This design was run with modified .lib files in place of the original ASAP7 PDK's. Gate delays, capacitances and power were changed (see the excerpt below), so these are not the results of the original ASAP7. The PDK's .lef, .gds and wire RC files are unchanged.

[src/rtl/motion_pkg.sv]
// ============================================================================
// motion_pkg
// ----------------------------------------------------------------------------
// Shared definitions for the object motion stage: FSM state encoding, screen
// geometry, coordinate widths and a signed saturation helper.
// Revision: 1.0
// ============================================================================
`default_nettype none

package motion_pkg;

    typedef enum logic [1:0] {
        IDLE   = 2'd0,
        ERASE  = 2'd1,
        UPDATE = 2'd2,
        DRAW   = 2'd3
    } state_t;

    localparam int SCREEN_W = 160;
    localparam int SCREEN_H = 120;
    localparam int OBJ_SIZE = 4;

    // Coordinate register widths (x covers 0..255, y covers 0..127)
    localparam int X_W = 8;
    localparam int Y_W = 7;

    // Clamp v into [-lim, +lim]
    function automatic int sat(input int v, input int lim);
        if (v > lim) begin
            return lim;
        end
        if (v < -lim) begin
            return -lim;
        end
        return v;
    endfunction

endpackage

`default_nettype wire

[src/rtl/axis_integrator.sv]
// ============================================================================
// axis_integrator
// ----------------------------------------------------------------------------
// Single-axis motion step, purely combinational. Adds the pending impulse to
// the velocity (saturating), optionally applies one step of friction, then
// integrates position and reflects off the 0 / MAX edges.
//
// Ports:
//   pos     in   W      current position (unsigned)
//   vel     in   V_W    current velocity (signed)
//   acc     in   V_W    accumulated impulse (signed)
//   fric    in   1      move velocity one step toward zero this update
//   new_pos out  W      updated position
//   new_vel out  V_W    updated velocity (negated on bounce)
//   bounce  out  1      an edge reflection happened on this axis
// Revision: 1.0
// ============================================================================
`default_nettype none

module axis_integrator
    import motion_pkg::*;
#(
    parameter int MAX  = 156,
    parameter int W    = 8,
    parameter int V_W  = 5,
    parameter int VMAX = 12
) (
    input  logic [W-1:0]          pos,
    input  logic signed [V_W-1:0] vel,
    input  logic signed [V_W-1:0] acc,
    input  logic                  fric,
    output logic [W-1:0]          new_pos,
    output logic signed [V_W-1:0] new_vel,
    output logic                  bounce
);

    // Two extra bits hold both the negative overshoot and up to 2*MAX
    localparam logic signed [W+1:0] MAX_S = (W+2)'(MAX);

    int                  v_sum;
    logic signed [W+1:0] v_ext;
    logic signed [W+1:0] nxt;
    logic signed [W+1:0] refl;

    always_comb begin
        v_sum = sat(int'(vel) + int'(acc), VMAX);
        if (fric && (v_sum > 0)) begin
            v_sum = v_sum - 1;
        end else if (fric && (v_sum < 0)) begin
            v_sum = v_sum + 1;
        end

        v_ext   = (W+2)'(v_sum);
        nxt     = $signed({2'b00, pos}) + v_ext;
        refl    = nxt;
        new_vel = V_W'(v_sum);
        bounce  = 1'b0;

        // Landing exactly on 0 or MAX is a legal position, not a bounce
        if (nxt < 0) begin
            refl    = -nxt;
            new_vel = V_W'(-v_sum);
            bounce  = 1'b1;
        end else if (nxt > MAX_S) begin
            refl    = MAX_S + MAX_S - nxt;
            new_vel = V_W'(-v_sum);
            bounce  = 1'b1;
        end

        new_pos = W'(refl);
    end

endmodule

`default_nettype wire

[src/rtl/object_motion.sv]
// ============================================================================
// object_motion
// ----------------------------------------------------------------------------
// Per-frame motion stage for one square object. Each frame tick issues an
// erase request at the old position, updates velocity/position with edge
// bounce, then issues a draw request at the new position over valid/ready.
//
// Optional feature macro: FRICTION_EN
//   defined   -> every FRICTION_PERIOD-th update moves each velocity
//                component one step toward zero
//   undefined -> velocity changes only by impulse and bounce
//
// Ports:
//   clk          in   1    system clock
//   reset        in   1    asynchronous active-low reset
//   frame_tick   in   1    one-cycle frame pulse
//   push_valid   in   1    impulse strobe
//   push_dx/dy   in   V_W  signed impulse
//   draw_ready   in   1    drawing stage accepts the request
//   draw_valid   out  1    request pending
//   draw_x       out  8    request x (top-left)
//   draw_y       out  7    request y (top-left)
//   draw_erase   out  1    1 = background, 0 = object
//   busy         out  1    FSM not idle
//   overrun      out  1    sticky: tick dropped while one was pending
//   bounce_count out  8    wrapping bounce counter
// Revision: 1.0
// ============================================================================
`default_nettype none

module object_motion
    import motion_pkg::*;
#(
    parameter int SCREEN_W        = 160,
    parameter int SCREEN_H        = 120,
    parameter int OBJ_SIZE        = 4,
    parameter int V_W             = 5,
    parameter int VMAX            = 12,
    parameter int INIT_X          = 78,
    parameter int INIT_Y          = 58,
    parameter int FRICTION_PERIOD = 8
) (
    input  logic                  clk,
    input  logic                  reset,
    input  logic                  frame_tick,
    input  logic                  push_valid,
    input  logic signed [V_W-1:0] push_dx,
    input  logic signed [V_W-1:0] push_dy,
    input  logic                  draw_ready,
    output logic                  draw_valid,
    output logic [X_W-1:0]        draw_x,
    output logic [Y_W-1:0]        draw_y,
    output logic                  draw_erase,
    output logic                  busy,
    output logic                  overrun,
    output logic [7:0]            bounce_count
);

    state_t                state;
    state_t                state_next;
    logic [X_W-1:0]        pos_x;
    logic [Y_W-1:0]        pos_y;
    logic signed [V_W-1:0] vel_x;
    logic signed [V_W-1:0] vel_y;
    logic signed [V_W-1:0] acc_x;
    logic signed [V_W-1:0] acc_y;
    logic                  tick_pending;

    logic [X_W-1:0]        new_x;
    logic [Y_W-1:0]        new_y;
    logic signed [V_W-1:0] new_vx;
    logic signed [V_W-1:0] new_vy;
    logic                  bounce_x;
    logic                  bounce_y;
    logic                  fric_now;

    // ------------------------------------------------------------------
    // Friction scheduling
    // ------------------------------------------------------------------
`ifdef FRICTION_EN
    logic [$clog2(FRICTION_PERIOD+1)-1:0] fric_cnt;

    assign fric_now = (state == UPDATE) && (int'(fric_cnt) == FRICTION_PERIOD - 1);

    always_ff @(posedge clk or negedge reset) begin
        if (!reset) begin
            fric_cnt <= '0;
        end else if (state == UPDATE) begin
            fric_cnt <= fric_now ? '0 : fric_cnt + 1'b1;
        end
    end
`else
    assign fric_now = 1'b0;
`endif

    // ------------------------------------------------------------------
    // Per-axis arithmetic
    // ------------------------------------------------------------------
    axis_integrator #(
        .MAX  (SCREEN_W - OBJ_SIZE),
        .W    (X_W),
        .V_W  (V_W),
        .VMAX (VMAX)
    ) u_axis_x (
        .pos     (pos_x),
        .vel     (vel_x),
        .acc     (acc_x),
        .fric    (fric_now),
        .new_pos (new_x),
        .new_vel (new_vx),
        .bounce  (bounce_x)
    );

    axis_integrator #(
        .MAX  (SCREEN_H - OBJ_SIZE),
        .W    (Y_W),
        .V_W  (V_W),
        .VMAX (VMAX)
    ) u_axis_y (
        .pos     (pos_y),
        .vel     (vel_y),
        .acc     (acc_y),
        .fric    (fric_now),
        .new_pos (new_y),
        .new_vel (new_vy),
        .bounce  (bounce_y)
    );

    // ------------------------------------------------------------------
    // FSM state register
    // ------------------------------------------------------------------
    always_ff @(posedge clk or negedge reset) begin
        if (!reset) begin
            state <= IDLE;
        end else begin
            state <= state_next;
        end
    end

    // ------------------------------------------------------------------
    // FSM next state and request outputs
    // ------------------------------------------------------------------
    always_comb begin
        state_next = state;
        draw_valid = 1'b0;
        draw_erase = 1'b0;
        draw_x     = '0;
        draw_y     = '0;
        case (state)
            IDLE: begin
                if (frame_tick || tick_pending) begin
                    state_next = ERASE;
                end
            end
            ERASE: begin
                draw_valid = 1'b1;
                draw_erase = 1'b1;
                draw_x     = pos_x;
                draw_y     = pos_y;
                if (draw_ready) begin
                    state_next = UPDATE;
                end
            end
            UPDATE: begin
                state_next = DRAW;
            end
            DRAW: begin
                draw_valid = 1'b1;
                draw_x     = pos_x;
                draw_y     = pos_y;
                if (draw_ready) begin
                    state_next = IDLE;
                end
            end
            default: begin
                state_next = IDLE;
            end
        endcase
    end

    assign busy = (state != IDLE);

    // ------------------------------------------------------------------
    // Tick bookkeeping. In IDLE a pending tick is consumed, and a tick
    // landing in that same cycle becomes the next pending one. Outside
    // IDLE a second waiting tick is dropped and flagged.
    // ------------------------------------------------------------------
    always_ff @(posedge clk or negedge reset) begin
        if (!reset) begin
            tick_pending <= 1'b0;
            overrun      <= 1'b0;
        end else if (state == IDLE) begin
            if (tick_pending) begin
                tick_pending <= frame_tick;
            end
        end else if (frame_tick) begin
            if (tick_pending) begin
                overrun <= 1'b1;
            end else begin
                tick_pending <= 1'b1;
            end
        end
    end

    // ------------------------------------------------------------------
    // Impulse accumulation; a push during UPDATE seeds the freshly
    // cleared accumulator so it applies on the following frame.
    // ------------------------------------------------------------------
    always_ff @(posedge clk or negedge reset) begin
        if (!reset) begin
            acc_x <= '0;
            acc_y <= '0;
        end else if (state == UPDATE) begin
            acc_x <= push_valid ? V_W'(sat(int'(push_dx), VMAX)) : '0;
            acc_y <= push_valid ? V_W'(sat(int'(push_dy), VMAX)) : '0;
        end else if (push_valid) begin
            acc_x <= V_W'(sat(int'(acc_x) + int'(push_dx), VMAX));
            acc_y <= V_W'(sat(int'(acc_y) + int'(push_dy), VMAX));
        end
    end

    // ------------------------------------------------------------------
    // Motion state
    // ------------------------------------------------------------------
    always_ff @(posedge clk or negedge reset) begin
        if (!reset) begin
            pos_x        <= X_W'(INIT_X);
            pos_y        <= Y_W'(INIT_Y);
            vel_x        <= '0;
            vel_y        <= '0;
            bounce_count <= '0;
        end else if (state == UPDATE) begin
            pos_x        <= new_x;
            pos_y        <= new_y;
            vel_x        <= new_vx;
            vel_y        <= new_vy;
            bounce_count <= bounce_count + {7'd0, bounce_x} + {7'd0, bounce_y};
        end
    end

endmodule

`default_nettype wire
[config.mk]
export PLATFORM = asap7
export DESIGN_NAME = object_motion
export DESIGN_NICKNAME = d
export VERILOG_FILES = /design/src/rtl/motion_pkg.sv /design/src/rtl/axis_integrator.sv /design/src/rtl/object_motion.sv
export SDC_FILE = /design/constraint.sdc
export NUM_CORES = 1
export LEC_CHECK = 0
export BC_NLDM_LIB_FILES = /design/modified/asap7sc7p5t_AO_RVT_FF_nldm_211120.lib /design/modified/asap7sc7p5t_INVBUF_RVT_FF_nldm_220122.lib /design/modified/asap7sc7p5t_OA_RVT_FF_nldm_211120.lib /design/modified/asap7sc7p5t_SIMPLE_RVT_FF_nldm_211120.lib /design/modified/asap7sc7p5t_SEQ_RVT_FF_nldm_220123.lib
export BUFFER_PORTS_ARGS = -buffer_cell BUFx4_ASAP7_75t_R
export CAP_MARGIN = 20
export CORE_ASPECT_RATIO = 1.5
export CORE_MARGIN = 1.5
export CORE_UTILIZATION = 45
export CORNER = BC
export DETAILED_ROUTE_END_ITERATION = 8
export PLACE_DENSITY_LB_ADDON = 0.1
export REMOVE_ABC_BUFFERS = 1
export SKIP_CTS_REPAIR_TIMING = 1
export SYNTH_ARGS = -nofsm -noshare
export SYNTH_HDL_FRONTEND = slang
export SYNTH_SLANG_ARGS = --single-unit
[constraint.sdc]
# times in ps, capacitances in fF
create_clock -name clk -period 2180 [get_ports clk]
set_input_delay 109 -clock clk [delete_from_list [all_inputs] [get_ports clk]]
set_output_delay 109 -clock clk [all_outputs]
set_load 3 [all_outputs]
[asap7_excerpts/config.mk]
# Excerpt of asap7/config.mk
# A value set with ?= is a default, which the design's own settings replace.
export DONT_USE_CELLS          = *x1p*_ASAP7* *xp*_ASAP7*
export DONT_USE_CELLS          += SDF* ICG*
export IO_PLACER_H             ?= M4
export IO_PLACER_V             ?= M5
export PLACE_DENSITY ?= 0.60
export MIN_ROUTING_LAYER       ?= M2
export MIN_CLK_ROUTING_LAYER   ?= M4
export MAX_ROUTING_LAYER       ?= M7
[asap7_excerpts/tech.lef]
# Excerpt of asap7/lef/asap7_tech_1x_201209.lef
LAYER M1
  TYPE ROUTING ;
  DIRECTION VERTICAL ;
  PITCH 0.036 ;
  WIDTH 0.018 ;
END M1
LAYER M2
  TYPE ROUTING ;
  DIRECTION HORIZONTAL ;
  WIDTH 0.018 ;
  PITCH 0.045 0.036 ;
END M2
LAYER M3
  TYPE ROUTING ;
  DIRECTION VERTICAL ;
  PITCH 0.036 ;
  WIDTH 0.018 ;
END M3
LAYER M4
  TYPE ROUTING ;
  DIRECTION HORIZONTAL ;
  PITCH 0.048 ;
  WIDTH 0.024 ;
END M4
LAYER M5
  TYPE ROUTING ;
  DIRECTION VERTICAL ;
  PITCH 0.048 ;
  WIDTH 0.024 ;
END M5
LAYER M6
  TYPE ROUTING ;
  DIRECTION HORIZONTAL ;
  PITCH 0.064 ;
  WIDTH 0.032 ;
END M6
LAYER M7
  TYPE ROUTING ;
  DIRECTION VERTICAL ;
  PITCH 0.064 ;
  WIDTH 0.032 ;
  TYPE ROUTING ;
  DIRECTION VERTICAL ;
END M7
# Excerpt of asap7/lef/asap7sc7p5t_28_R_1x_220121a.lef
SITE asap7sc7p5t
  CLASS CORE ;
  SIZE 0.054 BY 0.270 ;
END asap7sc7p5t
[asap7_excerpts/setRC.tcl]
# Excerpt of asap7/setRC.tcl
# Resistance in kohm and capacitance in fF, per um of wire. Final timing uses extracted values instead.
set_layer_rc -layer M2 -resistance 4.62311E-02 -capacitance 1.84542E-01
set_layer_rc -layer M3 -resistance 3.63251E-02 -capacitance 1.53955E-01
set_layer_rc -layer M4 -resistance 2.03083E-02 -capacitance 1.89434E-01
set_layer_rc -layer M5 -resistance 1.93005E-02 -capacitance 1.71593E-01
set_layer_rc -layer M6 -resistance 1.18619E-02 -capacitance 1.76146E-01
set_layer_rc -layer M7 -resistance 1.25311E-02 -capacitance 1.47030E-01
set_wire_rc -signal -resistance 3.23151E-02 -capacitance 1.73323E-01
set_wire_rc -clock -resistance 5.13971E-02 -capacitance 1.44549E-01
[asap7_excerpts/modified/cells.lib]
/* modified .lib: these are not the original PDK's values */
/* An excerpt, not the whole library; the values are the modified ones that the flow read. It holds,
   for a selection of cell families, the type with the most total area after synthesis of run 1. It
   also covers part of the worst setup path after synthesis of run 1. Delay tables are given for
   some arcs of that path, cut to the rows and columns near its slews and loads. Of an arc's
   conditions, only those that set its delay on the path are kept. Further tables are examples, with
   their first few index points only. Units and nominal conditions, the same in each file, are given
   once. Other cells, attributes and tables are omitted. */
/* /design/modified/asap7sc7p5t_AO_RVT_FF_nldm_211120.lib (modified) */
library (asap7sc7p5t_AO_RVT_FF_nldm_211120) {
  delay_model : table_lookup;
  capacitive_load_unit (1,ff);
  leakage_power_unit : "1pW";
  time_unit : "1ps";
  voltage_unit : "1V";
  nom_voltage : 0.77;
  lu_table_template (delay_template_7x7_x1) {
    variable_1 : input_net_transition;
    variable_2 : total_output_net_capacitance;
  }
  power_lut_template (power_template_7x7_x1) {
    variable_1 : input_transition_time;
    variable_2 : total_output_net_capacitance;
  }
  cell (AO21x1_ASAP7_75t_R) {
    area : 0.08748;
    leakage_power () {
      value : 28.7053;
    }
    pin (Y) {
      direction : output;
      function : "(A1 * A2) + (B)";
      max_capacitance : 46.08;
      internal_power () {
        related_pin : "B";
        when : "(!A1 * !A2)";
        rise_power (power_template_7x7_x1) {
          index_1 ("5, 10");
          index_2 ("0.72, 1.44");
          values ( \
            "0.0984048, 0.103034", \
            "0.0936798, 0.0974892" \
          );
        }
      }
    }
    pin (A1) {
      direction : input;
      capacitance : 0.75021;
      rise_capacitance : 0.75021;
      fall_capacitance : 0.740032;
    }
    pin (A2) {
      direction : input;
      capacitance : 0.767349;
      rise_capacitance : 0.767349;
      fall_capacitance : 0.767141;
    }
    pin (B) {
      direction : input;
      capacitance : 0.7677;
      rise_capacitance : 0.75845;
      fall_capacitance : 0.7677;
    }
  }
  cell (AO21x2_ASAP7_75t_R) {
    area : 0.10206;
    pin (Y) {
      direction : output;
      function : "(A1 * A2) + (B)";
      max_capacitance : 92.16;
      timing () {
        related_pin : "B";
        timing_sense : positive_unate;
        timing_type : combinational;
        when : "(!A1 * A2)";
        cell_rise (delay_template_7x7_x1) {
          index_1 ("10, 20, 40");
          index_2 ("1.44, 2.88, 5.76, 11.52");
          values ( \
            "18.3527, 21.4506, 27.0117, 37.6203", \
            "21.8877, 25.0235, 30.6022, 41.2021", \
            "26.7086, 29.909, 35.5608, 46.2063" \
          );
        }
      }
    }
    pin (A1) {
      direction : input;
      capacitance : 0.749758;
      rise_capacitance : 0.749758;
      fall_capacitance : 0.741617;
    }
    pin (A2) {
      direction : input;
      capacitance : 0.769025;
      rise_capacitance : 0.768933;
      fall_capacitance : 0.769025;
    }
    pin (B) {
      direction : input;
      capacitance : 0.769331;
      rise_capacitance : 0.760625;
      fall_capacitance : 0.769331;
    }
  }
}
/* /design/modified/asap7sc7p5t_INVBUF_RVT_FF_nldm_220122.lib (modified) */
library (asap7sc7p5t_INVBUF_RVT_FF_nldm_211120) {
  lu_table_template (delay_template_7x7_x1) {
    variable_1 : input_net_transition;
    variable_2 : total_output_net_capacitance;
  }
  cell (BUFx2_ASAP7_75t_R) {
    area : 0.0729;
    leakage_power () {
      value : 52.1872;
    }
    pin (Y) {
      direction : output;
      function : "A";
      max_capacitance : 92.16;
      timing () {
        related_pin : "A";
        timing_sense : positive_unate;
        timing_type : combinational;
        cell_rise (delay_template_7x7_x1) {
          index_1 ("5, 10, 20");
          index_2 ("1.44, 2.88, 5.76");
          values ( \
            "9.75308, 11.5108, 14.6276", \
            "10.925, 12.6782, 15.797", \
            "13.0019, 14.7442, 17.855" \
          );
        }
      }
    }
    pin (A) {
      direction : input;
      capacitance : 0.55396;
      rise_capacitance : 0.55396;
      fall_capacitance : 0.553638;
    }
  }
  cell (INVx1_ASAP7_75t_R) {
    area : 0.04374;
    leakage_power () {
      value : 17.6127;
    }
    pin (Y) {
      direction : output;
      function : "!A";
      max_capacitance : 46.08;
      timing () {
        related_pin : "A";
        timing_sense : negative_unate;
        timing_type : combinational;
        cell_fall (delay_template_7x7_x1) {
          index_1 ("20, 40");
          index_2 ("0.72, 1.44");
          values ( \
            "9.67382, 13.2083", \
            "12.1563, 16.9217" \
          );
        }
      }
    }
    pin (A) {
      direction : input;
      capacitance : 0.793111;
      rise_capacitance : 0.793066;
      fall_capacitance : 0.793111;
    }
  }
}
/* /design/modified/asap7sc7p5t_OA_RVT_FF_nldm_211120.lib (modified) */
library (asap7sc7p5t_OA_RVT_FF_nldm_211120) {
  lu_table_template (delay_template_7x7_x1) {
    variable_1 : input_net_transition;
    variable_2 : total_output_net_capacitance;
  }
  cell (OA211x2_ASAP7_75t_R) {
    area : 0.11664;
    leakage_power () {
      value : 64.8233;
    }
    pin (Y) {
      direction : output;
      function : "(A1 * B * C) + (A2 * B * C)";
      max_capacitance : 92.16;
      timing () {
        related_pin : "A1";
        timing_sense : positive_unate;
        timing_type : combinational;
        cell_rise (delay_template_7x7_x1) {
          index_1 ("5, 10");
          index_2 ("1.44, 2.88, 5.76");
          values ( \
            "18.7782, 21.5762, 26.1974", \
            "20.1553, 22.8605, 27.5039" \
          );
        }
      }
    }
    pin (A1) {
      direction : input;
      capacitance : 0.600694;
      rise_capacitance : 0.595669;
      fall_capacitance : 0.600694;
    }
    pin (A2) {
      direction : input;
      capacitance : 0.633165;
      rise_capacitance : 0.632774;
      fall_capacitance : 0.633165;
    }
    pin (B) {
      direction : input;
      capacitance : 0.485089;
      rise_capacitance : 0.485089;
      fall_capacitance : 0.477623;
    }
    pin (C) {
      direction : input;
      capacitance : 0.49646;
      rise_capacitance : 0.49646;
      fall_capacitance : 0.487448;
    }
  }
}
/* /design/modified/asap7sc7p5t_SIMPLE_RVT_FF_nldm_211120.lib (modified) */
library (asap7sc7p5t_SIMPLE_RVT_FF_nldm_250407) {
  lu_table_template (delay_template_7x7) {
    variable_1 : input_net_transition;
    variable_2 : total_output_net_capacitance;
  }
  power_lut_template (power_template_7x7) {
    variable_1 : input_transition_time;
    variable_2 : total_output_net_capacitance;
  }
  cell (AND2x2_ASAP7_75t_R) {
    area : 0.08748;
    cell_leakage_power : 53.0059;
    leakage_power () {
      value : 53.0059;
    }
    pin (Y) {
      direction : output;
      function : "(A * B)";
      max_capacitance : 92.16;
      timing () {
        related_pin : "A";
        timing_sense : positive_unate;
        timing_type : combinational;
        cell_rise (delay_template_7x7) {
          index_1 ("10, 20, 40");
          index_2 ("2.88, 5.76");
          values ( \
            "15.6056, 19.3246", \
            "17.1189, 20.8489", \
            "19.3217, 23.1179" \
          );
        }
      }
    }
    pin (A) {
      direction : input;
      capacitance : 0.820014;
      rise_capacitance : 0.820014;
      fall_capacitance : 0.803642;
    }
    pin (B) {
      direction : input;
      capacitance : 0.836666;
      rise_capacitance : 0.835402;
      fall_capacitance : 0.836666;
    }
  }
  cell (FAx1_ASAP7_75t_R) {
    area : 0.20412;
    cell_leakage_power : 82.8951;
    leakage_power () {
      value : 82.8951;
    }
    pin (CON) {
      direction : output;
      function : "(!A * !B) + (!A * !CI) + (!B * !CI)";
      max_capacitance : 46.08;
    }
    pin (SN) {
      direction : output;
      function : "(A * B * !CI) + (A * !B * CI) + (!A * B * CI) + (!A * !B * !CI)";
      max_capacitance : 46.08;
    }
    pin (A) {
      direction : input;
      capacitance : 2.22718;
      rise_capacitance : 2.22718;
      fall_capacitance : 2.22513;
    }
    pin (B) {
      direction : input;
      capacitance : 2.44376;
      rise_capacitance : 2.44019;
      fall_capacitance : 2.44376;
    }
    pin (CI) {
      direction : input;
      capacitance : 1.79991;
      rise_capacitance : 1.79745;
      fall_capacitance : 1.79991;
    }
  }
  cell (MAJx2_ASAP7_75t_R) {
    area : 0.13122;
    pin (Y) {
      direction : output;
      function : "(A * B) + (A * C) + (B * C)";
      max_capacitance : 92.16;
      timing () {
        related_pin : "C";
        timing_sense : positive_unate;
        timing_type : combinational;
        when : "(!A * B)";
        cell_fall (delay_template_7x7) {
          index_1 ("5, 10, 20, 40");
          index_2 ("1.44, 2.88, 5.76");
          values ( \
            "14.8038, 16.7381, 19.9272", \
            "15.8329, 17.7654, 20.9588", \
            "17.6891, 19.6175, 22.8127", \
            "20.6835, 22.6633, 25.916" \
          );
        }
      }
    }
    pin (A) {
      direction : input;
      capacitance : 0.719497;
      rise_capacitance : 0.719497;
      fall_capacitance : 0.719163;
    }
    pin (B) {
      direction : input;
      capacitance : 1.36326;
      rise_capacitance : 1.35122;
      fall_capacitance : 1.36326;
    }
    pin (C) {
      direction : input;
      capacitance : 1.174;
      rise_capacitance : 1.17122;
      fall_capacitance : 1.174;
    }
  }
  cell (NAND2x1_ASAP7_75t_R) {
    area : 0.08748;
    cell_leakage_power : 37.9719;
    leakage_power () {
      value : 37.9719;
    }
    pin (Y) {
      direction : output;
      function : "(!A) + (!B)";
      max_capacitance : 46.08;
      timing () {
        related_pin : "A";
        timing_sense : negative_unate;
        timing_type : combinational;
        cell_rise (delay_template_7x7) {
          index_1 ("5, 10");
          index_2 ("0.72, 1.44, 2.88");
          values ( \
            "7.67739, 9.65963, 13.5128", \
            "9.30004, 11.2941, 15.1735" \
          );
        }
      }
    }
    pin (A) {
      direction : input;
      capacitance : 1.40267;
      rise_capacitance : 1.40267;
      fall_capacitance : 1.3589;
    }
    pin (B) {
      direction : input;
      capacitance : 1.40471;
      rise_capacitance : 1.40262;
      fall_capacitance : 1.40471;
    }
  }
  cell (NOR2x1_ASAP7_75t_R) {
    area : 0.08748;
    cell_leakage_power : 16.0555;
    leakage_power () {
      value : 16.0555;
    }
    pin (Y) {
      direction : output;
      function : "(!A * !B)";
      max_capacitance : 46.08;
      timing () {
        related_pin : "B";
        timing_sense : negative_unate;
        timing_type : combinational;
        cell_fall (delay_template_7x7) {
          index_1 ("20, 40, 80");
          index_2 ("1.44, 2.88");
          values ( \
            "15.9971, 21.8544", \
            "20.3237, 28.0104", \
            "26.0973, 36.202" \
          );
        }
      }
    }
    pin (A) {
      direction : input;
      capacitance : 1.40538;
      rise_capacitance : 1.35805;
      fall_capacitance : 1.40538;
    }
    pin (B) {
      direction : input;
      capacitance : 1.42441;
      rise_capacitance : 1.42441;
      fall_capacitance : 1.42188;
    }
  }
  cell (OR3x1_ASAP7_75t_R) {
    area : 0.08748;
    cell_leakage_power : 26.2104;
    leakage_power () {
      value : 26.2104;
    }
    pin (Y) {
      direction : output;
      function : "(A) + (B) + (C)";
      max_capacitance : 46.08;
      timing () {
        related_pin : "C";
        timing_sense : positive_unate;
        timing_type : combinational;
        cell_fall (delay_template_7x7) {
          index_1 ("5, 10, 20, 40");
          index_2 ("1.44, 2.88, 5.76");
          values ( \
            "17.8522, 21.2596, 27.1645", \
            "18.5589, 21.9654, 27.8746", \
            "19.9116, 23.3198, 29.2341", \
            "22.0199, 25.5265, 31.5244" \
          );
        }
      }
    }
    pin (A) {
      direction : input;
      capacitance : 0.614473;
      rise_capacitance : 0.614473;
      fall_capacitance : 0.613319;
    }
    pin (B) {
      direction : input;
      capacitance : 0.576396;
      rise_capacitance : 0.565372;
      fall_capacitance : 0.576396;
    }
    pin (C) {
      direction : input;
      capacitance : 0.607492;
      rise_capacitance : 0.595173;
      fall_capacitance : 0.607492;
    }
  }
  cell (TIEHIx1_ASAP7_75t_R) {
    area : 0.04374;
    cell_leakage_power : 0.432423;
    leakage_power () {
      value : 0.432423;
    }
    pin (H) {
      direction : output;
      function : "1";
    }
  }
  cell (XNOR2x2_ASAP7_75t_R) {
    area : 0.16038;
    cell_leakage_power : 71.0079;
    leakage_power () {
      value : 71.0079;
    }
    pin (Y) {
      direction : output;
      function : "(A * B) + (!A * !B)";
      max_capacitance : 92.16;
      timing () {
        related_pin : "B";
        timing_sense : non_unate;
        timing_type : combinational;
        cell_rise (delay_template_7x7) {
          index_1 ("10, 20");
          index_2 ("1.44, 2.88, 5.76");
          values ( \
            "18.2683, 20.1718, 23.588", \
            "20.4811, 22.3835, 25.8023" \
          );
        }
      }
      internal_power () {
        related_pin : "B";
        rise_power (power_template_7x7) {
          index_1 ("5, 10");
          index_2 ("1.44, 2.88");
          values ( \
            "1.28126, 1.30148", \
            "1.26902, 1.28803" \
          );
        }
      }
    }
    pin (A) {
      direction : input;
      capacitance : 1.19046;
      rise_capacitance : 1.18341;
      fall_capacitance : 1.19046;
    }
    pin (B) {
      direction : input;
      capacitance : 1.11577;
      rise_capacitance : 1.11577;
      fall_capacitance : 1.01004;
    }
  }
}
/* /design/modified/asap7sc7p5t_SEQ_RVT_FF_nldm_220123.lib (modified) */
library (asap7sc7p5t_SEQ_RVT_FF_nldm_220123) {
  lu_table_template (delay_template_7x7) {
    variable_1 : input_net_transition;
    variable_2 : total_output_net_capacitance;
  }
  power_lut_template (passive_power_template_7x1) {
    variable_1 : input_transition_time;
  }
  cell (DFFASRHQNx1_ASAP7_75t_R) {
    area : 0.37908;
    leakage_power () {
      value : 81.9885;
    }
    pin (QN) {
      direction : output;
      function : "IQN";
      max_capacitance : 46.08;
      timing () {
        related_pin : "CLK";
        timing_sense : non_unate;
        timing_type : rising_edge;
        cell_fall (delay_template_7x7) {
          index_1 ("5, 10, 20");
          index_2 ("2.88, 5.76");
          values ( \
            "63.1214, 76.1264", \
            "65.1976, 78.1986", \
            "68.9838, 81.9855" \
          );
        }
      }
    }
    pin (CLK) {
      direction : input;
      capacitance : 0.52831;
      rise_capacitance : 0.52831;
      fall_capacitance : 0.528106;
      internal_power () {
        when : "(!D * !RESETN * !SETN * !QN)";
        rise_power (passive_power_template_7x1) {
          index_1 ("5, 10");
          values ( \
            "0.29436, 0.290101" \
          );
        }
      }
    }
    pin (D) {
      direction : input;
      capacitance : 0.6546;
      rise_capacitance : 0.6546;
      fall_capacitance : 0.651537;
    }
    pin (RESETN) {
      direction : input;
      capacitance : 0.843054;
      rise_capacitance : 0.843054;
      fall_capacitance : 0.840318;
    }
    pin (SETN) {
      direction : input;
      capacitance : 1.22268;
      rise_capacitance : 1.22022;
      fall_capacitance : 1.22268;
    }
    ff (IQN,IQNN) {
      clear : "!SETN";
      clocked_on : "CLK";
      next_state : "!D";
      preset : "!RESETN";
    }
  }
}
Results with the modified .lib:
The excerpt's cells in the synthesized netlist of run 1
- instances and area (cell type ; number ; total area (sq um)):
    DFFASRHQNx1 ; 47 ; 17.817
    XNOR2x2 ; 33 ; 5.293
    AO21x1 ; 46 ; 4.024
    FAx1 ; 16 ; 3.266
    INVx1 ; 73 ; 3.193
    NOR2x1 ; 36 ; 3.149
    NAND2x1 ; 30 ; 2.624
    BUFx2 ; 34 ; 2.479
    AND2x2 ; 26 ; 2.274
    OR3x1 ; 24 ; 2.100
    OA211x2 ; 16 ; 1.866
    MAJx2 ; 12 ; 1.575
    AO21x2 ; 3 ; 0.306
    TIEHIx1 ; 1 ; 0.044
    other types (30) ; 161 ; 19.989
    total ; 558 ; 69.999

Worst setup path after synthesis of run 1, arc by arc
Ideal clock, no wire load.
- path kind: reg2reg
- clock arrival at the launching flip-flop: 0.0 ps
- arc by arc (cell type ; pins ; edges ; slew at the input (ps) ; output load (fF) ; arc delay (ps) ; arrival at the output (ps)):
    DFFASRHQNx1 ; CLK to QN ; rise to fall ; 0.0 ; 3.02 ; 61.7 ; 61.7
    OR2x2 ; B to Y ; fall to fall ; 37.1 ; 1.80 ; 20.3 ; 81.9
    FAx1 ; CI to CON ; fall to rise ; 7.8 ; 1.91 ; 15.7 ; 97.6
    INVx1 ; A to Y ; rise to fall ; 33.0 ; 1.17 ; 14.0 ; 111.6
    MAJx2 ; C to Y ; fall to fall ; 17.2 ; 1.17 ; 16.8 ; 128.4
    MAJx2 ; C to Y ; fall to fall ; 6.2 ; 0.79 ; 14.2 ; 142.6
    INVx1 ; A to Y ; fall to rise ; 6.4 ; 1.80 ; 11.1 ; 153.7
    FAx1 ; CI to SN ; rise to rise ; 16.4 ; 4.18 ; 53.7 ; 207.4
    NOR2x1 ; B to Y ; rise to fall ; 66.5 ; 2.48 ; 30.9 ; 238.2
    INVx1 ; A to Y ; fall to rise ; 37.0 ; 0.76 ; 14.8 ; 253.0
    AO21x2 ; B to Y ; rise to rise ; 17.6 ; 3.38 ; 25.1 ; 278.1
    AO21x1 ; A2 to Y ; rise to rise ; 19.4 ; 4.38 ; 35.9 ; 314.0
    [... 5 more ...] ; - ; - ; - ; - ; - ; -
    AO21x2 ; B to Y ; fall to fall ; 30.1 ; 5.03 ; 39.8 ; 463.9
    NOR2x1 ; A to Y ; fall to rise ; 23.4 ; 5.82 ; 34.5 ; 498.4
    AO21x1 ; B to Y ; rise to rise ; 53.0 ; 2.26 ; 30.7 ; 529.1
    AO21x2 ; B to Y ; rise to rise ; 23.0 ; 5.71 ; 31.2 ; 560.3
    AND2x2 ; A to Y ; rise to rise ; 29.0 ; 3.64 ; 19.1 ; 579.4
    FAx1 ; CI to CON ; rise to fall ; 13.2 ; 0.61 ; 9.8 ; 589.2
    OR3x1 ; C to Y ; fall to fall ; 17.5 ; 2.15 ; 21.3 ; 610.5
    OR3x1 ; C to Y ; fall to fall ; 13.0 ; 1.55 ; 19.2 ; 629.7
    OR2x2 ; B to Y ; fall to fall ; 10.4 ; 2.82 ; 16.1 ; 645.8
    OR3x1 ; C to Y ; fall to fall ; 9.3 ; 3.24 ; 22.6 ; 668.4
    NOR2x1 ; B to Y ; fall to rise ; 16.9 ; 1.12 ; 14.0 ; 682.4
    XNOR2x2 ; B to Y ; rise to rise ; 19.0 ; 0.65 ; 19.2 ; 701.7
- arrival: 701.7 ps
- data required time: 2160.3 ps
- slack: 1458.6 ps

Results with the modified .lib:
==> impl_metrics.ini, run 1 <==
[outcome]
status = finished, final reports clean

[clocking]
clock_latency_ps = 36
cts.sinks = 47
cts_tree = done
clockBufferDepth = 2
cts_buffers = 5
cts_root_buffer = BUFx4
ctsHtreeMaxLevel = 2
clkTransAtPathRegs_ps = 19

[layout]
antennaDiodeCount = 0
nets = 648
drive_gt1_frac = 0.3317
final_core_util = 0.5052
syn_to_final_growth_pct = 10.79

[setup_path]
worst_ep_required_time_ps = 2200
crit_path_end_kind = register
crit_cells = 29
path_max_fanout = 13
crit_slowest_cell = DFFASRHQNx1
reg2reg_depth = 29
worst_path_dominant_cell_family = compound AO/OA/AOI/OAI gates
cpPeakStageDelay_ps = 80
cp_num_buf_inv = 4
r2r_start = acc_x[0]
critPathKind = register to register
critPathLaunchType = register
rr_endpoint = bounce_count[7]
crit_arrival_ps = 852
reg2reg_slack_ps = 1348

[timing]
final-setup-viol-count = 0
finClkSkew_ps = 4.551
max_slew_margin = 0.5642
hold_viol = 0
period_share = 0.3816
max_freq_ghz = 1.202
finalSetupTns_ps = 0
period_needed_ps = 831.9
worst_pin_slew_ps = 139.4
maxSlewViolCount = 0
rsz0062_at_grt = false

[worst_hold_path]
worstHoldStart = overrun
hold_depth = 2
holdCritPathClass = register to register
whs_endpoint = overrun

[yosys]
synth.largest_area_cell = DFFASRHQNx1
postSynthCellCount = 558
synth_common_cells = INVx1 (73), DFFASRHQNx1 (47), AO21x1 (46), NOR2x1 (36), BUFx2 (34)
yosysSeqAreaShare = 0.2545
syn_area_um2 = 70.00
ys_ff_latch = 47
async_flop_share = 1.000
yosysUniqueCellTypes = 44
yosysWarnings = 1
synthFlopType = DFFASRHQNx1
synth_area_per_cell_um2 = 0.1254
synth_area_leaders = DFFASRHQNx1 (25%), XNOR2x2 (7.6%), AO21x1 (5.7%)
synth_most_common_cell = INVx1
synth_top_area_frac = 0.2545

[route]
drt_iter0_markers = 140
dr_wl_m3_um = 830
wl_mm = 1.474
wl_m4_um = 82
drt-m2-wl_um = 524
drt-vias-per-instance = 6.986
wire_per_inst_um = 2.019
vias = 5100
ant_nets = 0
drt-pass1-iter-count = 4
drc = 0

[floorplan]
row_count = 56
pin_count = 42
start_util = 0.4560
die-height_um = 18.28
die_area_um2 = 240.9
die_w_um = 13.18
coreArea_um2 = 153.5

[global_route]
grt_pass1_wl_mm = 2.360
grt_pass1_vias = 4744
overflow = 0
grt_util_all_layers = 0.07324
grt_max_degree = 48

[flow_run]
maxCapViolations = 0

[placed_design]
io_buffers = 41
gp_congestion = 0.5339
dpl.hpwl_mm = 1.109
[metrics by stage]
stage               hold slack [ps]  cells  worst slack (ps)  area (µm²)
floorplan                     59.92    567              1401       69.15
global placement              58.09    722              1363       76.78
detailed placement            58.45    722              1352       76.78
CTS                           58.74    730              1348       77.55
global route                  59.05    730              1318       77.55
finish                        58.67    730              1348       77.55
[cell families after synthesis]
kind of cell	synth area share
adders and majority gates	0.06915
buffers and inverters	0.08727
and+or+nand+nor	0.2345
xor gates and xnor gates	0.1196
other	0.0006249
DFF	0.2545
AOI/OAI and AO/OA	0.2343
[tightest hold or removal path, stage by stage, from the launching register on]
cell and delay [ps]:
DFFASRHQNx1 53, INVx1 10, OR2x2 14
[registers in the layout, summed over array words and instances, names as in the netlist]
| signal | count |
|---|---|
| pos_y | 7 |
| state | 2 |
| vel_y | 5 |
| overrun | 1 |
| pos_x | 8 |
| tick_pending | 1 |
| acc_y | 5 |
| acc_x | 5 |
| vel_x | 5 |
| bounce_count | 8 |
[routing by layer]
layer,vias to the layer above,GRT usage,part of all wire
M7,-,0,0
M6,0,0,0
M5,0,0.01686,0.024
M4,33,0.009385,0.056
M3,220,0.1711,0.56
M2,2928,0.1527,0.36
M1,1919,-,-
[layout make-up]
cell class | count | area (µm²)
Clock buffer | 5 | 0.5103
Clock inverter | 3 | 0.2624
Fill cell | 901 | 75.95
Inverter | 74 | 3.251
Multi-Input combinational cell | 399 | 46.03
Sequential cell | 47 | 17.82
Tap cell | 112 | 3.266
Tie cell | 47 | 2.056
Timing Repair Buffer | 43 | 4.359
[worst max-delay path by stage]
stage	startpoint	endpoint	slack [ps]
2_1_floorplan	acc_x[0]	bounce_count[7]	1401
3_3_place_gp	acc_x[0]	bounce_count[7]	1363
3_5_place_dp	acc_x[0]	bounce_count[7]	1352
4_1_cts	acc_x[0]	bounce_count[7]	1348
5_1_grt	acc_x[0]	bounce_count[7]	1318
6_report	acc_x[0]	bounce_count[7]	1348
[cell usage in the layout, fill, tap and decap left out, drive strengths merged, types with 6 or more instances in the layout]
master / count
AND2: 26
AND3: 23
AND4: 8
AO21: 49
AO221: 7
AO32: 6
AOI21: 8
BUF: 48
DFFASRHQN: 47
FA: 16
INV: 77
MAJ: 12
NAND2: 30
NOR2: 36
OA21: 16
OA211: 16
OAI21: 8
OR2: 16
OR3: 25
OR4: 7
TIEHI: 47
XNOR2: 35
XOR2: 17
Power of run 1 is not shown: default switching activity piles up to over one toggle a cycle in this logic, so the estimate is an artifact.
==> inputs of run 2 (changes only) <==
clock period = 865 ps   (was 2180 ps; I/O delays follow)
Results with the modified .lib:
==> impl_metrics.ini, run 2 (synthesis gave the netlist of run 1 again) <==
[outcome]
status = finished, final reports clean

[route]
drt-pass1-iter-count = 3
drt_iter0_markers = 145
wl_mm = 1.464
wire_per_inst_um = 2.000
vias = 5037
drc = 0
ant_nets = 0
drt-vias-per-instance = 6.881

[setup_path]
r2r_start = acc_x[0]
crit_path_end_kind = register
reg2reg_depth = 28
cpPeakStageDelay_ps = 80
critPathKind = register to register
critPathLaunchType = register
rr_endpoint = bounce_count[7]
path_max_fanout = 6
worst_ep_required_time_ps = 884
crit_slowest_cell = DFFASRHQNx1
reg2reg_slack_ps = 79
crit_arrival_ps = 805

[floorplan]
pin_count = 42
die-height_um = 18.28
die_area_um2 = 240.9
start_util = 0.4560
row_count = 56
coreArea_um2 = 153.5
die_w_um = 13.18

[placed_design]
io_buffers = 41
dp_slack_ps = 85.95
gp_congestion = 0.5187
dpl.hpwl_mm = 1.115
placed_area_um2 = 76.95

[timing]
finClkSkew_ps = 4.030
hold_viol = 0
max_freq_ghz = 1.273
hold-worst-slack_ps = 1.054
maxSlewViolCount = 0
setup_slack_ps = 79.19
period_share = 0.9084
max_slew_margin = 0.6117
worst_pin_slew_ps = 124.2
final-setup-viol-count = 0
finalSetupTns_ps = 0
rsz0062_at_grt = false
period_needed_ps = 785.8

[global_route]
overflow = 0
grt_pass1_vias = 4703
grt_util_all_layers = 0.07241
grt_max_degree = 48
grt_pass1_wl_mm = 2.333

[layout]
final_cell_area_um2 = 77.73
layout.cells.most_common = INVx1
drive_gt1_frac = 0.3339
nets = 650
final_cell_mix = INVx1 (73), DFFASRHQNx1 (47), TIEHIx1 (47)
nFillCells = 865
syn_to_final_growth_pct = 11.04
antennaDiodeCount = 0
top_regs = bounce_count: 8 flops, pos_x: 8 flops, pos_y: 7 flops

[clocking]
cts_tree = done
cts.sinks = 47
cts_buffers = 5
clock_latency_ps = 35
cts_root_buffer = BUFx4
clkTransAtPathRegs_ps = 19
clockBufferDepth = 2
ctsHtreeMaxLevel = 2

[worst_hold_path]
holdCritPathClass = primary input to asynchronous set/reset pin

[flow_run]
maxCapViolations = 0
-- run 2: changes by cell type in the layout (fill, tap and decap cells not counted), sizes merged --
cell / change
BUF: +2
-- run 2: how the worst max path moves through the flow --
stage / from / to / slack (ps) / depth (start not counted)
2_1_floorplan: acc_x[0] / bounce_count[7] / 86 / 29
3_3_place_gp: acc_x[0] / bounce_count[7] / 95 / 28
3_5_place_dp: acc_x[0] / bounce_count[7] / 86 / 28
4_1_cts: acc_x[0] / bounce_count[7] / 81 / 28
5_1_grt: acc_x[0] / bounce_count[7] / 53 / 28
6_report: acc_x[0] / bounce_count[7] / 79 / 28
-- run 2: critical path, delay by kind of cell, from the launching register on --
| kind | cells | cell delay [ps] |
|---|---|---|
| buffers and inverters | 3 | 42 |
| XOR/XNOR | 1 | 19 |
| flip-flops | 1 | 80 |
| adder cells (fa/ha/maj) | 6 | 143 |
| AND/OR/NAND/NOR | 10 | 234 |
| AO/OA/AOI/OAI | 8 | 243 |
-- run 2: layer usage --
metal | routed length [µm] | part of all wire | track usage
M2 | 528 | 0.36 | 0.1490
M4 | 62 | 0.042 | 0.009223
M5 | 31 | 0.021 | 0.01604
M6 | 0 | 0 | 0
M3 | 841 | 0.57 | 0.1714
M7 | 0 | 0 | 0
-- run 2: area by class of cell --
| class | count | area (µm²) | area share |
|---|---|---|---|
| Multi-Input combinational cell | 399 | 46.03 | 0.5922 |
| Sequential cell | 47 | 17.82 | 0.2292 |
| Timing Repair Buffer | 45 | 4.534 | 0.05834 |
| Tap cell | 112 | 3.266 | 0.04202 |
| Inverter | 74 | 3.251 | 0.04183 |
| Tie cell | 47 | 2.056 | 0.02645 |
| Clock buffer | 5 | 0.5103 | 0.006565 |
| Clock inverter | 3 | 0.2624 | 0.003376 |
-- run 2: per-stage QoR --
stage / utilization / std cells
floorplan: - / 567
global placement: 0.5013 / 724
detailed placement: 0.5013 / 724
CTS: 0.5064 / 732
global route: 0.5064 / 732
finish: 0.5064 / 732
Power of run 2 is left out for the same reason.
==> inputs of run 3 (changes only) <==
CELL_PAD_IN_SITES_DETAIL_PLACEMENT = 0   (was default)
CELL_PAD_IN_SITES_GLOBAL_PLACEMENT = 2   (was default)
CORE_UTILIZATION = 41   (was 45)
GPL_ROUTABILITY_DRIVEN = 0   (was default)
SYNTH_HIERARCHICAL = 1   (was default)
SYNTH_MINIMUM_KEEP_SIZE = 0   (was default)
Results with the modified .lib:
==> impl_metrics.ini, run 3 <==
[setup_path]
crit_path_end_kind = register
critPathKind = register to register
worst_ep_required_time_ps = 883
crit_slowest_cell = DFFASRHQNx1
cpPeakStageDelay_ps = 68
critPathLaunchType = register
path_max_fanout = 8
crit_arrival_ps = 835
path_common_cell = INVx1

[global_route]
grt_pass1_vias = 5935
grt_pass1_wl_mm = 2.895
overflow = 0
grt_max_degree = 48
grt_util_all_layers = 0.07465

[yosys]
ys_ff_latch = 47
yosysUniqueCellTypes = 61
synth_common_cells = INVx1 (90), AO21x1 (61), AND3x1 (50), DFFASRHQNx1 (47), XNOR2x2 (42)
syn_area_um2 = 82.99
yosysWarnings = 34
yosysSeqAreaShare = 0.2147
async_flop_share = 1.000
synth_area_leaders = DFFASRHQNx1 (21%), XNOR2x2 (8.1%), AO21x1 (6.4%)
synth_area_per_cell_um2 = 0.1228
postSynthCellCount = 676
synthFlopType = DFFASRHQNx1
synth_most_common_cell = INVx1
synth_top_area_frac = 0.2147
synth.largest_area_cell = DFFASRHQNx1

[clocking]
cts_root_buffer = BUFx4
cts_buffers = 5
clockBufferDepth = 2
clkTransAtPathRegs_ps = 18
cts_tree = done
ctsHtreeMaxLevel = 2
cts.sinks = 47
clock_latency_ps = 34

[timing]
max_slew_margin = 0.4085
finalSetupTns_ps = 0
period_share = 0.9447
worst_pin_slew_ps = 189.3
finClkSkew_ps = 2.730
maxSlewViolCount = 0
rsz0062_at_grt = false
period_needed_ps = 817.2
final-setup-viol-count = 0
max_freq_ghz = 1.224
hold-worst-slack_ps = 8.716
hold_viol = 0

[floorplan]
die_w_um = 14.62
pin_count = 42
start_util = 0.4156
die-height_um = 20.42
die_area_um2 = 298.5
coreArea_um2 = 199.7
row_count = 64

[layout]
final_cell_mix = INVx1 (90), AO21x1 (61), AND3x1 (50)
syn_to_final_growth_pct = 10.72
top_regs = bounce_count: 8 flops, pos_x: 8 flops, pos_y: 7 flops
multi_input_area_um2 = 57.88
seqCellArea_um2 = 17.82
nets = 774
nFillCells = 1188
layout.cells.most_common = INVx1
drive_gt1_frac = 0.3543
antennaDiodeCount = 0

[route]
vias = 6194
ant_nets = 0
drt_iter0_markers = 165
drc = 0
wl_mm = 1.812
drt-vias-per-instance = 7.071
wire_per_inst_um = 2.068
drt-pass1-iter-count = 3

[placed_design]
dpl.hpwl_mm = 1.459
io_buffers = 41

[worst_hold_path]
holdCritPathClass = primary input to asynchronous set/reset pin

[outcome]
status = finished, final reports clean

[flow_run]
maxCapViolations = 0
## run 3: critical path: cells and delay by family, from the launching register on
family	cells	cell delay [ps]
AOI/OAI and AO/OA	9	258
and+or+nand+nor	10	186
adders and majority gates	6	138
buffers and inverters	6	125
DFF	1	68
xor gates and xnor gates	1	20
## run 3: final cells by class
type	instances	share of cell area
sequential	47	0.1939
timing repair buffer	46	0.05014
inverter	98	0.04951
tie	49	0.02333
multi-input combinational	500	0.6300
clock inverter	1	0.0009521
clock buffer	7	0.01158
tap	128	0.04062
## run 3: through the flow
step                      instance area (µm²)  setup slack [ps]  instances  utilization
after floorplan                         82.39             96.18        694            -
after global placement                  90.66             69.91        867       0.4540
after detailed placement                90.66             55.47        867       0.4540
after CTS                               91.81             53.58        875       0.4598
after global routing                    91.88             26.71        876       0.4601
final                                   91.88             47.83        876       0.4601
## run 3: routing by layer
metal / part of all wire / routed length [µm] / vias to the layer above / global-route usage
M4: 0.034 / 62 / 46 / 0.006518
M3: 0.60 / 1090 / 225 / 0.1934
M2: 0.33 / 601 / 3521 / 0.1344
M6: 0 / 0 / 0 / 0
M5: 0.031 / 57 / 0 / 0.01852
M1: - / - / 2402 / -
M7: 0 / 0 / - / 0
## run 3: logic make-up (layout without fill, tap and decap cells)
| logic type | Yosys count | after routing | synth area share |
|---|---|---|---|
| flops | 47 | 47 | 0.2147 |
| other cells | 2 | 49 | 0.001054 |
| xor+xnor | 61 | 61 | 0.1184 |
| fa+ha+maj | 24 | 24 | 0.04849 |
| buf+inv | 127 | 152 | 0.08679 |
| simple gates | 224 | 224 | 0.2540 |
| compound gates | 191 | 191 | 0.2765 |
## run 3: final timing paths
check,slack [ps],from,depth (start not counted),endpoint
worst max register to register,48,acc_x[0],32,bounce_count[7]
max in group asynchronous,792,reset,2,pos_x[1]
min in group clk,19,frame_tick,2,tick_pending
worst max-delay path,48,acc_x[0],32,bounce_count[7]
worst min-delay path,9,reset,2,pos_y[6]
worst min register to register,62,overrun,2,overrun
Power of run 3 is left out for the same reason.
